===== config.mk =====
export PLATFORM = ihp-sg13g2
export DESIGN_NAME = td4x_core
export DESIGN_NICKNAME = d
export VERILOG_FILES = /design/src/rtl/td4x_core.sv
export SDC_FILE = /design/constraint.sdc
export NUM_CORES = 1
export LEC_CHECK = 0
export BUFFER_PORTS_ARGS = -buffer_cell sg13g2_buf_4
export CAP_MARGIN = 20
export CORE_MARGIN = 22
export CORE_UTILIZATION = 55
export CTS_CLUSTER_SIZE = 4
export DETAILED_ROUTE_END_ITERATION = 6
export PLACE_DENSITY = 0.75
export SETUP_SLACK_MARGIN = 0.2
export SYNTH_ARGS = -nofsm -noshare
export SYNTH_HDL_FRONTEND = slang
export SYNTH_SLANG_ARGS = --single-unit

===== constraint.sdc =====
create_clock -name clk -period 1.65 [get_ports clk]
set_clock_uncertainty 0.05 [all_clocks]
set_input_delay 0.33 -clock clk [delete_from_list [all_inputs] [get_ports clk]]
set_output_delay 0.33 -clock clk [all_outputs]
set_load 0.02 [all_outputs]

===== src/rtl/td4x_core.sv =====
// TD4-compatible CPU core with parametrised data/PC width, writable program memory,
// single-step execution and self-jump halt detection.
module td4x_core #(
  parameter int unsigned DATA_W = 4,
  parameter int unsigned PC_W   = 4
) (
  input  logic              clk,
  input  logic              rst,
  input  logic              run,
  input  logic              step,
  input  logic              prog_we,
  input  logic [PC_W-1:0]   prog_addr,
  input  logic [DATA_W+3:0] prog_data,
  input  logic [DATA_W-1:0] in_port,
  output logic [DATA_W-1:0] out_port,
  output logic [PC_W-1:0]   pc,
  output logic              carry,
  output logic              halted
);

  localparam int unsigned Depth = 2 ** PC_W;

  typedef enum logic [3:0] {
    OpAddA = 4'b0000,
    OpMovAB = 4'b0001,
    OpInA  = 4'b0010,
    OpMovA = 4'b0011,
    OpMovBA = 4'b0100,
    OpAddB = 4'b0101,
    OpInB  = 4'b0110,
    OpMovB = 4'b0111,
    OpOutB = 4'b1001,
    OpOutIm = 4'b1011,
    OpJnc  = 4'b1110,
    OpJmp  = 4'b1111
  } opcode_e;

  logic [DATA_W+3:0] mem_q [Depth];

  logic [DATA_W-1:0] a_q, a_d, b_q, b_d, out_q, out_d;
  logic [PC_W-1:0]   pc_q, pc_d;
  logic              c_q, c_d, halted_q, halted_d;

  logic [DATA_W+3:0] instr;
  opcode_e           op;
  logic [DATA_W-1:0] im;
  logic [PC_W-1:0]   target, pc_inc;
  logic [DATA_W:0]   sum;
  logic              exec;

  assign exec   = (run | step) & ~halted_q;
  assign instr  = mem_q[pc_q];
  assign op     = opcode_e'(instr[DATA_W+3:DATA_W]);
  assign im     = instr[DATA_W-1:0];
  assign target = im[PC_W-1:0];
  assign pc_inc = pc_q + PC_W'(1);
  assign sum    = {1'b0, (op == OpAddB) ? b_q : a_q} + {1'b0, im};

  always_comb begin
    a_d      = a_q;
    b_d      = b_q;
    out_d    = out_q;
    pc_d     = pc_q;
    c_d      = c_q;
    halted_d = halted_q;
    if (exec) begin
      pc_d = pc_inc;
      c_d  = 1'b0;
      unique case (op)
        OpAddA: begin
          a_d = sum[DATA_W-1:0];
          c_d = sum[DATA_W];
        end
        OpAddB: begin
          b_d = sum[DATA_W-1:0];
          c_d = sum[DATA_W];
        end
        OpMovA:  a_d = im;
        OpMovB:  b_d = im;
        OpMovAB: a_d = b_q;
        OpMovBA: b_d = a_q;
        OpInA:   a_d = in_port;
        OpInB:   b_d = in_port;
        OpOutB:  out_d = b_q;
        OpOutIm: out_d = im;
        OpJmp: begin
          pc_d     = target;
          halted_d = (target == pc_q);
        end
        OpJnc: begin
          // Jump decision uses the carry produced by the previous instruction.
          if (!c_q) begin
            pc_d     = target;
            halted_d = (target == pc_q);
          end
        end
        default: ;
      endcase
    end
  end

  always_ff @(posedge clk) begin
    if (rst) begin
      a_q      <= '0;
      b_q      <= '0;
      out_q    <= '0;
      pc_q     <= '0;
      c_q      <= 1'b0;
      halted_q <= 1'b0;
    end else begin
      a_q      <= a_d;
      b_q      <= b_d;
      out_q    <= out_d;
      pc_q     <= pc_d;
      c_q      <= c_d;
      halted_q <= halted_d;
    end
  end

  // No reset on the array so a program loaded before reset survives it.
  always_ff @(posedge clk) begin
    if (!rst && prog_we && !run) begin
      mem_q[prog_addr] <= prog_data;
    end
  end

  assign out_port = out_q;
  assign pc       = pc_q;
  assign carry    = c_q;
  assign halted   = halted_q;

endmodule


==> impl_metrics.prom, run 1 <==
# TYPE chip_impl_metric gauge
chip_impl_metric{name="power_leakage",unit="uW"} 0.603
chip_impl_info{name="yosys.area.top_type",value="sg13g2_dfrbpq_1"} 1
chip_impl_metric{name="yosysWarnings",unit=""} 1
chip_impl_metric{name="grt_pass1_wl",unit="microns"} 41900
chip_impl_metric{name="worst-r2r-setup-slack",unit="ps"} -140
chip_impl_metric{name="synthCells",unit=""} 621
chip_impl_metric{name="clock.fmax",unit="MHz"} 557
chip_impl_metric{name="yosysUniqueCellTypes",unit=""} 38
chip_impl_metric{name="final.fill_count",unit=""} 1047
chip_impl_metric{name="share_of_yosys_cell_area_claimed_by_the_top_area_cell_type",unit=""} 0.514
chip_impl_metric{name="antenna-diode-count",unit=""} 0
chip_impl_info{name="main_area_contributors_after_synthesis",value="sg13g2_dfrbpq_1 51%, sg13g2_mux2_1 18%, sg13g2_mux4_1 9.6%"} 1
chip_impl_info{name="violations",value="max-fanout violations, negative setup slack"} 1
chip_impl_info{name="yosys_most_used_dff",value="sg13g2_dfrbpq_1"} 1
chip_impl_info{name="rsz_0062_raised_after_global_routing",value="true"} 1
chip_impl_metric{name="detail_route.wirelength",unit="microns"} 27700
chip_impl_metric{name="combinational_power_share",unit=""} 0.122
chip_impl_metric{name="p_sw_frac",unit=""} 0.185
chip_impl_metric{name="finalCritPeriodShare",unit=""} 1.09
chip_impl_metric{name="vias_in_the_first_global_route",unit=""} 5879
chip_impl_metric{name="seqPwrFrac",unit=""} 0.510
chip_impl_metric{name="cap_violations",unit=""} 0
chip_impl_info{name="tritoncts",value="built"} 1
chip_impl_metric{name="power.share.clock",unit=""} 0.369
chip_impl_info{name="cts_root_buffer",value="sg13g2_buf_8"} 1
chip_impl_metric{name="post_drt_wl_per_cell",unit="microns"} 29.1
chip_impl_metric{name="place_inst",unit=""} 864
chip_impl_info{name="timing.hold.worst.class",value="input pin to flip-flop"} 1
chip_impl_metric{name="post-route-min-period",unit="ps"} 1790
chip_impl_metric{name="post-route-worst-setup-slack",unit="ps"} -145
chip_impl_metric{name="area_of_the_die",unit="sq mm"} 0.0421
chip_impl_info{name="worst_path_max_delay_cell",value="sg13g2_nor4_2"} 1
chip_impl_metric{name="cts.sink_count",unit=""} 150
chip_impl_metric{name="final_cells",unit=""} 953
chip_impl_metric{name="power.switching",unit="uW"} 2100
chip_impl_metric{name="intPower",unit="uW"} 9220
chip_impl_metric{name="seq_area",unit="sq mm"} 0.00735
chip_impl_metric{name="clockBufferDepth",unit=""} 3
chip_impl_info{name="timing.hold.worst.start",value="rst"} 1
chip_impl_metric{name="finalSetupViolCount",unit=""} 18
chip_impl_metric{name="placement_rows",unit=""} 42
chip_impl_info{name="run_status",value="finished with violations"} 1
chip_impl_metric{name="synth-seq-cells",unit=""} 150
chip_impl_metric{name="drt-vias-per-instance",unit=""} 6.07
chip_impl_info{name="synthMostInstantiatedCell",value="sg13g2_dfrbpq_1"} 1
chip_impl_metric{name="setup-tns-final",unit="ps"} -1710
chip_impl_metric{name="grt_overflow_total",unit=""} 0
chip_impl_metric{name="io_buffer_count",unit=""} 30
chip_impl_metric{name="critical_path_required",unit="ps"} 1820
chip_impl_metric{name="report.final.slew_viol_count",unit=""} 0
chip_impl_metric{name="placeableCoreArea",unit="sq mm"} 0.0255
chip_impl_metric{name="tap_cells",unit=""} 0
chip_impl_info{name="critical_path.endpoint_type",value="flip-flop"} 1
chip_impl_info{name="critical_path.startpoint_type",value="flip-flop"} 1
chip_impl_metric{name="worst_path_buffer_plus_inverter_count",unit=""} 4
chip_impl_info{name="worst-setup-path-type",value="flip-flop to flip-flop"} 1
chip_impl_info{name="critPathTopFamily",value="simple AND/OR/NAND/NOR gates"} 1
chip_impl_metric{name="synth.avg_cell_area",unit="sq um"} 23.0
chip_impl_metric{name="drt_first_iter_violations",unit=""} 293
chip_impl_metric{name="remaining_drc_errors",unit=""} 0
chip_impl_info{name="synth_common_cells",value="150 x sg13g2_dfrbpq_1, 139 x sg13g2_mux2_1, 41 x sg13g2_buf_1"} 1
chip_impl_metric{name="fanout_violations",unit=""} 1
chip_impl_metric{name="h_tree_depth",unit=""} 5
chip_impl_metric{name="postRouteAntennaNets",unit=""} 0
chip_impl_metric{name="layout.nets",unit=""} 966
chip_impl_metric{name="initial_core_utilization",unit=""} 0.560
chip_impl_metric{name="drtPass1Iterations",unit=""} 4
chip_impl_metric{name="crit_path_max_fanout",unit=""} 8
chip_impl_metric{name="tightest_slew",unit="ps"} 292
chip_impl_metric{name="cellPowerDensity",unit="mW/mm^2"} 617
chip_impl_info{name="critical_path.cell_chain",value="buf_16 > buf_16 > buf_8 > mux2_1 > nor2_2 > nor4_2 > buf_1 > or3_1 > and3_1 > or3_1 > nand3_1 > a221oi_1"} 1
chip_impl_metric{name="ir_worst_vdd",unit="V"} 0.0142
chip_impl_metric{name="num_vias",unit=""} 5780
chip_impl_metric{name="cts_buffers",unit=""} 49
chip_impl_metric{name="syn2layout_area_growth",unit="%"} 28.5
chip_impl_metric{name="largest_net_degree_at_the_start_of_global_routing",unit=""} 17
chip_impl_metric{name="placement.setup.worst_slack",unit="ps"} -145
chip_impl_metric{name="cp_slowest_stage_delay",unit="ps"} 220
chip_impl_metric{name="floorplan.io_pins",unit=""} 31
chip_impl_metric{name="track_usage",unit=""} 0.0879
chip_impl_metric{name="signal_arrival_time_at_the_worst_endpoint",unit="ps"} 1960
chip_impl_metric{name="final-hold-violation-count",unit=""} 0
chip_impl_metric{name="area_of_the_multi_input_gates",unit="sq mm"} 0.00609
chip_impl_metric{name="die_height",unit="microns"} 205
chip_impl_metric{name="synthesis.area",unit="sq mm"} 0.0143
chip_impl_metric{name="relative_slew_margins",unit=""} 0.884
chip_impl_metric{name="fin_util",unit=""} 0.719
chip_impl_metric{name="routabilityCongestion",unit=""} 0.487
chip_impl_metric{name="floorplan.die.width",unit="microns"} 205
chip_impl_metric{name="place_hpwl",unit="microns"} 20400
chip_impl_metric{name="portion_of_the_post_synthesis_area_used_by_sequential_elements",unit=""} 0.514
chip_impl_metric{name="post_route_cells_drive_above_1_share",unit=""} 0.183
chip_impl_metric{name="clock_latency",unit="ps"} 370
chip_impl_metric{name="grt_antenna_before_repair",unit=""} 0
chip_impl_metric{name="clkSlewWorstSetupHoldPaths",unit="ps"} 30
chip_impl_metric{name="power",unit="uW"} 11300
metrics by stage:
| step | area [sq um] | hold WS (ps) |
|---|---|---|
| finish | 18300 | 75.9 |
| global route | 18300 | 56.9 |
| CTS | 18000 | 63.1 |
| detailed placement | 16200 | 253 |
| global placement | 16200 | 237 |
| floorplan | 15400 | 249 |
cells by family after synthesis:
kind of cell / count (synthesis) / synth area share
compound gates: 62 / 0.0457
other cells: 1 / 0.000508
flops: 150 / 0.514
buf+inv: 83 / 0.0658
simple gates: 141 / 0.0907
xor+xnor: 6 / 0.00610
mux: 178 / 0.277
layout make-up:
cell class                      instances  share of cell area
Clock buffer                           49              0.0820
Clock inverter                         10             0.00297
Inverter                               20             0.00603
Multi-Input combinational cell        387               0.332
Sequential cell                       150               0.401
Tie cell                              150              0.0593
Timing Repair Buffer                  187               0.117
layout by cell type, fill, tap and decap left out, types with 3 or more instances in the layout:
master             n
sg13g2_tiehi     150
sg13g2_dfrbpq_1  148
sg13g2_mux2_1    138
sg13g2_buf_1      96
sg13g2_buf_8      53
sg13g2_mux4_1     36
sg13g2_buf_4      36
sg13g2_nand2_1    32
sg13g2_buf_2      31
sg13g2_inv_1      29
sg13g2_o21ai_1    25
sg13g2_nor2_1     21
sg13g2_buf_16     20
sg13g2_nand2b_1   13
sg13g2_a21oi_1    13
sg13g2_a221oi_1   11
sg13g2_nand3_1    10
sg13g2_nor2b_1     9
sg13g2_nor2_2      7
sg13g2_nor3_1      6
sg13g2_nor3_2      6
sg13g2_a21o_1      6
sg13g2_a22oi_1     5
sg13g2_nand4_1     5
sg13g2_nor4_2      4
sg13g2_mux2_2      4
sg13g2_and2_1      4
sg13g2_nor2b_2     3
sg13g2_nor4_1      3
sg13g2_nand3b_1    3
sg13g2_or3_1       3
sg13g2_and3_1      3
sg13g2_xnor2_1     3
sg13g2_xor2_1      3
worst paths after layout:
check / to / cells past startpoint
worst max-delay path: a_q[1] / 12
worst min-delay path: out_port[2] / 2
worst min register to register: out_port[3] / 2
worst max register to register: a_q[1] / 12
power by group through the flow:
| stage | sequential, uW | clock [uW] | combinational [uW] |
|---|---|---|---|
| 5_1_grt | 5810 | 4360 | 1490 |
| 3_3_place_gp | 5780 | 0 | 1200 |
| 4_1_cts | 5770 | 4190 | 1290 |
| 3_5_place_dp | 5810 | 0 | 1240 |
| 2_1_floorplan | 5720 | 0 | 959 |
| 6_report | 5770 | 4170 | 1380 |
metal layers:
layer	track usage	wire length (microns)	up-vias
Metal1	-	-	2907
Metal2	0.230	15100	2670
Metal3	0.129	11200	197
Metal4	0.00400	1340	6
Metal5	0	35	-
state kept, by name, indices dropped and copies added, names as in the netlist, named ones only:
signal and cells:
mem_q 128, b_q 4, pc 4, halted 1, a_q 4, carry 1
out_port 4
repair_timing:
item | CTS | global route
setup buffers | 11 | 19
hold buffers | 0 | 0
endpoints found under the setup margin | 22 | 22
hold endpoints to repair | 0 | 0
pin swaps | 12 | 29
gates resized for setup | 11 | 35
Note: power is estimated with default switching activity, not from simulation.
==> run 2, diff against run 1 <==
Settings changed: CORE_UTILIZATION 55 to 61, PLACE_DENSITY 0.75 to 0.79.
Clock period 1.65 ns to 1.7 ns, I/O delays scaled along.
==> impl_metrics.prom, run 2 (synthesis gave the netlist of run 1 again) <==
# TYPE chip_impl_metric gauge
chip_impl_info{name="mostFrequentLayoutCells",value="150 x sg13g2_tiehi, 148 x sg13g2_dfrbpq_1, 138 x sg13g2_mux2_1, 69 x sg13g2_buf_1, 52 x sg13g2_buf_8"} 1
chip_impl_metric{name="critical_path_required",unit="ps"} 1880
chip_impl_metric{name="power.switching",unit="uW"} 2060
chip_impl_metric{name="place_inst",unit=""} 854
chip_impl_metric{name="post-route-worst-setup-slack",unit="ps"} -187
chip_impl_metric{name="dr_wl_metal3",unit="microns"} 11800
chip_impl_info{name="timing.hold.worst.start",value="rst"} 1
chip_impl_metric{name="placement.setup.worst_slack",unit="ps"} -153
chip_impl_metric{name="final_cells",unit=""} 937
chip_impl_metric{name="final-hold-violation-count",unit=""} 0
chip_impl_metric{name="initial_core_utilization",unit=""} 0.619
chip_impl_info{name="worst_r2r_endpoint",value="b_q[0]"} 1
chip_impl_metric{name="cts_buffers",unit=""} 49
chip_impl_metric{name="grt_antenna_before_repair",unit=""} 0
chip_impl_metric{name="post-route-min-period",unit="ps"} 1890
chip_impl_info{name="tritoncts",value="built"} 1
chip_impl_metric{name="placement.cell_area",unit="sq mm"} 0.0161
chip_impl_metric{name="relative_slew_margins",unit=""} 0.895
chip_impl_metric{name="io_buffer_count",unit=""} 30
chip_impl_metric{name="drtPass1Iterations",unit=""} 4
chip_impl_metric{name="floorplan.io_pins",unit=""} 31
chip_impl_metric{name="die_height",unit="microns"} 197
chip_impl_metric{name="finalCritPeriodShare",unit=""} 1.11
chip_impl_metric{name="cp_slowest_stage_delay",unit="ps"} 230
chip_impl_metric{name="finalSetupViolCount",unit=""} 16
chip_impl_info{name="cts_root_buffer",value="sg13g2_buf_8"} 1
chip_impl_metric{name="reg2reg_depth",unit=""} 11
chip_impl_info{name="holdPathEnd",value="b_q[0]"} 1
chip_impl_metric{name="clockBufferDepth",unit=""} 3
chip_impl_info{name="run_status",value="finished with violations"} 1
chip_impl_metric{name="intPower",unit="uW"} 8940
chip_impl_info{name="critical_path.endpoint_type",value="flip-flop"} 1
chip_impl_metric{name="drt_first_iter_violations",unit=""} 373
chip_impl_info{name="critPathTopFamily",value="multiplexers"} 1
chip_impl_metric{name="p_sw_frac",unit=""} 0.187
chip_impl_metric{name="vias_in_the_first_global_route",unit=""} 5929
chip_impl_metric{name="combinational_power_share",unit=""} 0.122
chip_impl_metric{name="postRouteAntennaNets",unit=""} 0
chip_impl_metric{name="tap_cells",unit=""} 0
chip_impl_metric{name="largest_register_ffs",unit=""} 128
chip_impl_metric{name="drt-vias-per-instance",unit=""} 6.17
chip_impl_info{name="worst-setup-path-type",value="flip-flop to flip-flop"} 1
chip_impl_metric{name="track_usage",unit=""} 0.0974
chip_impl_metric{name="power_leakage",unit="uW"} 0.466
chip_impl_metric{name="clock_latency",unit="ps"} 370
chip_impl_metric{name="power.share.clock",unit=""} 0.369
chip_impl_metric{name="cts.sink_count",unit=""} 150
chip_impl_metric{name="layout.nets",unit=""} 950
chip_impl_info{name="mostFrequentLayoutCell",value="sg13g2_tiehi"} 1
chip_impl_metric{name="signal_arrival_time_at_the_worst_endpoint",unit="ps"} 2070
chip_impl_metric{name="clock.fmax",unit="MHz"} 530
chip_impl_metric{name="grt_overflow_total",unit=""} 0
chip_impl_metric{name="ir_worst_vdd",unit="V"} 0.0114
chip_impl_metric{name="cellPowerDensity",unit="mW/mm^2"} 605
chip_impl_metric{name="metal4_wirelength",unit="microns"} 1330
chip_impl_metric{name="cap_violations",unit=""} 0
chip_impl_metric{name="worst_path_buffer_plus_inverter_count",unit=""} 3
chip_impl_metric{name="fin_hold_ws",unit="ps"} 97.3
chip_impl_metric{name="seqPwrFrac",unit=""} 0.509
chip_impl_metric{name="crit_path_max_fanout",unit=""} 7
chip_impl_info{name="timing.hold.worst.class",value="input pin to flip-flop"} 1
chip_impl_metric{name="syn2layout_area_growth",unit="%"} 27.5
chip_impl_metric{name="routabilityCongestion",unit=""} 0.523
chip_impl_metric{name="placement_rows",unit=""} 40
chip_impl_metric{name="area_of_the_die",unit="sq mm"} 0.0388
chip_impl_info{name="worst_path_max_delay_cell",value="sg13g2_mux4_1"} 1
chip_impl_metric{name="remaining_drc_errors",unit=""} 0
chip_impl_metric{name="placeableCoreArea",unit="sq mm"} 0.0231
chip_impl_metric{name="largest_net_degree_at_the_start_of_global_routing",unit=""} 17
chip_impl_metric{name="tightest_slew",unit="ps"} 262
chip_impl_metric{name="post_drt_wl_per_cell",unit="microns"} 30.5
chip_impl_metric{name="antenna-diode-count",unit=""} 0
chip_impl_metric{name="drt-metal2-wl",unit="microns"} 15400
chip_impl_info{name="rsz_0062_raised_after_global_routing",value="true"} 1
chip_impl_metric{name="worst-r2r-setup-slack",unit="ps"} -190
chip_impl_metric{name="detail_route.wirelength",unit="microns"} 28600
chip_impl_metric{name="worstHoldPathCells",unit=""} 2
chip_impl_info{name="critical_path.cell_chain",value="buf_8 > mux4_1 > mux4_1 > buf_2 > nand2b_1 > nor3_2 > buf_1 > mux2_1 > xnor2_1 > nand2_1 > a221oi_1"} 1
chip_impl_metric{name="h_tree_depth",unit=""} 5
chip_impl_metric{name="place_hpwl",unit="microns"} 20400
chip_impl_metric{name="cts-hold-fix-buffers",unit=""} 0
chip_impl_metric{name="clkSlewWorstSetupHoldPaths",unit="ps"} 20
chip_impl_metric{name="num_vias",unit=""} 5778
chip_impl_metric{name="fanout_violations",unit=""} 1
chip_impl_metric{name="finalInstanceArea",unit="sq mm"} 0.0182
chip_impl_metric{name="report.final.slew_viol_count",unit=""} 0
chip_impl_metric{name="post_route_cells_drive_above_1_share",unit=""} 0.200
chip_impl_info{name="critical_path.startpoint_type",value="flip-flop"} 1
chip_impl_info{name="violations",value="max-fanout violations, negative setup slack"} 1
chip_impl_info{name="critical_path.most_common_cell",value="sg13g2_mux4_1"} 1
chip_impl_metric{name="grt_pass1_wl",unit="microns"} 42700
chip_impl_info{name="max_flop_register",value="mem_q"} 1
chip_impl_metric{name="floorplan.die.width",unit="microns"} 197
## run 2: area by class of cell
type	instances	area [sq um]
multi-input cells	387	6090
repair buffers	171	2010
flip-flops and latches	150	7350
tie cells	150	1090
inverters	20	116
fillers	806	4870
clock buffers	49	1500
clock inverters	10	54.4
## run 2: power by group through the flow
stage / Sequential (uW) / Combinational (uW) / Clock, uW
floorplan: 5550 / 922 / 0
global placement: 5610 / 1140 / 0
detailed placement: 5630 / 1180 / 0
CTS: 5600 / 1240 / 4060
global route: 5640 / 1440 / 4220
finish: 5600 / 1340 / 4060
## run 2: worst max-delay path by stage
stage / startpoint / endpoint / slack (ps) / depth (start not counted)
global route: flip-flop / b_q[0] / -280 / 11
global placement: flip-flop / flip-flop / -90 / 11
floorplan: flip-flop / a_q[0] / -50 / 12
finish: flip-flop / b_q[0] / -190 / 11
CTS: flip-flop / b_q[3] / -80 / 11
detailed placement: flip-flop / b_q[3] / -150 / 10
## run 2: repair_timing
item | CTS | global route
pin swaps | 22 | 24
setup endpoints to repair | 22 | 22
setup buffers | 11 | 13
gates resized for setup | 29 | 31
## run 2: routing by layer
layer   part of all wire  vias up  track usage
Metal1                 -     2863            -
Metal2              0.54     2704        0.255
Metal3              0.41      209        0.146
Metal4             0.047        2      0.00149
Metal5           0.00021        -            0
## run 2: per-stage QoR
step,util,setup TNS [ps],power (uW)
finish,0.789,-1730,11000
global route,0.789,-3480,11300
CTS,0.776,-619,10900
floorplan,-,-109,6470
detailed placement,0.697,-1830,6810
global placement,0.697,-743,6750
==> run 3, diff against run 2 <==
Settings changed: PLACE_DENSITY 0.79 to 0.91.
Clock period 1.7 ns to 2.15 ns, I/O delays scaled along.
==> impl_metrics.prom, run 3 (synthesis gave the netlist of run 1 again) <==
# TYPE chip_impl_metric gauge
chip_impl_metric{name="largest_net_degree_at_the_start_of_global_routing",unit=""} 17
chip_impl_metric{name="cellPowerDensity",unit="mW/mm^2"} 491
chip_impl_metric{name="post_route_cells_drive_above_1_share",unit=""} 0.152
chip_impl_metric{name="cp_slowest_stage_delay",unit="ps"} 240
chip_impl_metric{name="finalCritPeriodShare",unit=""} 0.897
chip_impl_info{name="critical_path.startpoint_type",value="flip-flop"} 1
chip_impl_info{name="tritoncts",value="built"} 1
chip_impl_metric{name="postRouteAntennaNets",unit=""} 0
chip_impl_info{name="mostFrequentLayoutCells",value="150 x sg13g2_tiehi, 147 x sg13g2_dfrbpq_1, 138 x sg13g2_mux2_1, 64 x sg13g2_buf_1, 40 x sg13g2_buf_8"} 1
chip_impl_metric{name="h_tree_depth",unit=""} 5
chip_impl_metric{name="clockBufferDepth",unit=""} 3
chip_impl_metric{name="critical_path_required",unit="ps"} 2350
chip_impl_metric{name="post_drt_wl_per_cell",unit="microns"} 32.8
chip_impl_metric{name="clock.fmax",unit="MHz"} 519
chip_impl_metric{name="relative_slew_margins",unit=""} 0.860
chip_impl_metric{name="antenna-diode-count",unit=""} 0
chip_impl_metric{name="track_usage",unit=""} 0.0985
chip_impl_metric{name="cap_violations",unit=""} 0
chip_impl_metric{name="fanout_violations",unit=""} 1
chip_impl_metric{name="post-route-min-period",unit="ps"} 1930
chip_impl_metric{name="remaining_drc_errors",unit=""} 0
chip_impl_info{name="worst-setup-path-type",value="flip-flop to flip-flop"} 1
chip_impl_metric{name="largest_register_ffs",unit=""} 128
chip_impl_info{name="cp-endpoint",value="a_q[2]"} 1
chip_impl_info{name="critPathTopFamily",value="simple AND/OR/NAND/NOR gates"} 1
chip_impl_info{name="worst_r2r_endpoint",value="a_q[2]"} 1
chip_impl_metric{name="vias_in_the_first_global_route",unit=""} 5749
chip_impl_metric{name="floorplan.die.width",unit="microns"} 197
chip_impl_metric{name="signal_arrival_time_at_the_worst_endpoint",unit="ps"} 2120
chip_impl_metric{name="finalSetupViolCount",unit=""} 0
chip_impl_info{name="timing.hold.worst.class",value="input pin to flip-flop"} 1
chip_impl_metric{name="grt_antenna_before_repair",unit=""} 0
chip_impl_metric{name="power_leakage",unit="uW"} 0.501
chip_impl_metric{name="io_buffer_count",unit=""} 30
chip_impl_info{name="max_flop_register",value="mem_q"} 1
chip_impl_metric{name="drtPass1Iterations",unit=""} 5
chip_impl_info{name="mostFrequentLayoutCell",value="sg13g2_tiehi"} 1
chip_impl_metric{name="routabilityCongestion",unit=""} 0.509
chip_impl_metric{name="placeableCoreArea",unit="sq mm"} 0.0231
chip_impl_metric{name="placement_rows",unit=""} 40
chip_impl_metric{name="die_height",unit="microns"} 197
chip_impl_info{name="critical_path.endpoint_type",value="flip-flop"} 1
chip_impl_metric{name="fin_util",unit=""} 0.759
chip_impl_info{name="cts_root_buffer",value="sg13g2_buf_8"} 1
chip_impl_metric{name="drt_first_iter_violations",unit=""} 459
chip_impl_info{name="rsz_0062_raised_after_global_routing",value="true"} 1
chip_impl_metric{name="place_hpwl",unit="microns"} 19600
chip_impl_metric{name="cts_buffers",unit=""} 49
chip_impl_info{name="worst_path_max_delay_cell",value="sg13g2_mux4_1"} 1
chip_impl_metric{name="setup-tns-final",unit="ps"} 0
chip_impl_metric{name="final-hold-violation-count",unit=""} 0
chip_impl_info{name="violations",value="max-fanout violations"} 1
chip_impl_metric{name="tap_cells",unit=""} 0
chip_impl_metric{name="grt_overflow_total",unit=""} 0
chip_impl_metric{name="fin_hold_ws",unit="ps"} 158
chip_impl_metric{name="report.final.slew_viol_count",unit=""} 0
chip_impl_metric{name="tightest_slew",unit="ps"} 350
chip_impl_metric{name="cts.sink_count",unit=""} 150
chip_impl_info{name="run_status",value="finished with violations"} 1
chip_impl_metric{name="placement.cell_area",unit="sq mm"} 0.0156
chip_impl_metric{name="crit_path_max_fanout",unit=""} 5
chip_impl_metric{name="floorplan.io_pins",unit=""} 31
chip_impl_metric{name="finalInstanceArea",unit="sq mm"} 0.0175
chip_impl_info{name="critical_path.cell_chain",value="buf_8 > mux4_1 > mux4_1 > buf_8 > buf_1 > buf_1 > nand2b_1 > nor2_1 > o21ai_1 > or4_1 > nand3_1"} 1
chip_impl_metric{name="area_of_the_die",unit="sq mm"} 0.0388
chip_impl_metric{name="detail_route.wirelength",unit="microns"} 29200
chip_impl_metric{name="drt-vias-per-instance",unit=""} 6.69
chip_impl_metric{name="clock_latency",unit="ps"} 370
chip_impl_metric{name="clkSlewWorstSetupHoldPaths",unit="ps"} 30
chip_impl_metric{name="worst_path_buffer_plus_inverter_count",unit=""} 4
chip_impl_metric{name="path_length_in_cells_of_the_critical_path",unit=""} 11
chip_impl_metric{name="syn2layout_area_growth",unit="%"} 22.6
chip_impl_metric{name="num_vias",unit=""} 5964
chip_impl_metric{name="reg2reg_depth",unit=""} 11
chip_impl_metric{name="ir_worst_vdd",unit="V"} 0.00504
chip_impl_metric{name="worst-r2r-setup-slack",unit="ps"} 220
chip_impl_metric{name="grt_pass1_wl",unit="microns"} 43000
chip_impl_metric{name="layout.nets",unit=""} 905
chip_impl_metric{name="initial_core_utilization",unit=""} 0.619
run 3: cell type report:
type                            count  area [sq um]
Clock buffer                       49          1500
Clock inverter                     10          54.4
Fill cell                         827          5560
Inverter                           20           111
Multi-Input combinational cell    387          6040
Sequential cell                   150          7350
Tie cell                          150          1090
Timing Repair Buffer              126          1360
run 3: how the worst min path moves through the flow:
stage               cells past startpoint         start      endpoint  slack (ps)
floorplan                               1  mem_q[12][1]  mem_q[12][1]         250
global placement                        2   out_port[1]   out_port[1]         240
detailed placement                      1  mem_q[13][7]  mem_q[13][7]         260
CTS                                     2           rst        halted         130
global route                            2           rst        halted         120
finish                                  2           rst        halted         160
run 3: per-layer routing:
layer   part of all wire  global-route usage  vias up  wire length (microns)
Metal2              0.53               0.265     2831                  15600
Metal5           0.00034                   0        -                     10
Metal4             0.080             0.00747        2                   2330
Metal1                 -                   -     2777                      -
Metal3              0.39               0.137      354                  11300
run 3: where the power goes:
group | total, uW | switching (uW) | internal (uW)
logic | 986 | 482 | 504
registers | 4440 | 170 | 4270
clock network | 3180 | 961 | 2220
run 3: metrics by stage:
step / total power (uW) / cells / worst slack, ps
final: 8610 / 892 / 221
after global routing: 8850 / 892 / 63.4
after CTS: 8530 / 869 / 205
after detailed placement: 5330 / 806 / 63.9
after global placement: 5270 / 806 / 115
after floorplan: 5120 / 770 / 372
run 3: what timing repair did:
action | 4_1_cts | 5_1_grt
pin swaps | 2 | 11
cloned | 0 | 0
resized for setup | 9 | 23
hold buffers | 0 | 0
setup buffers | 4 | 23
endpoints found under the setup margin | 19 | 18
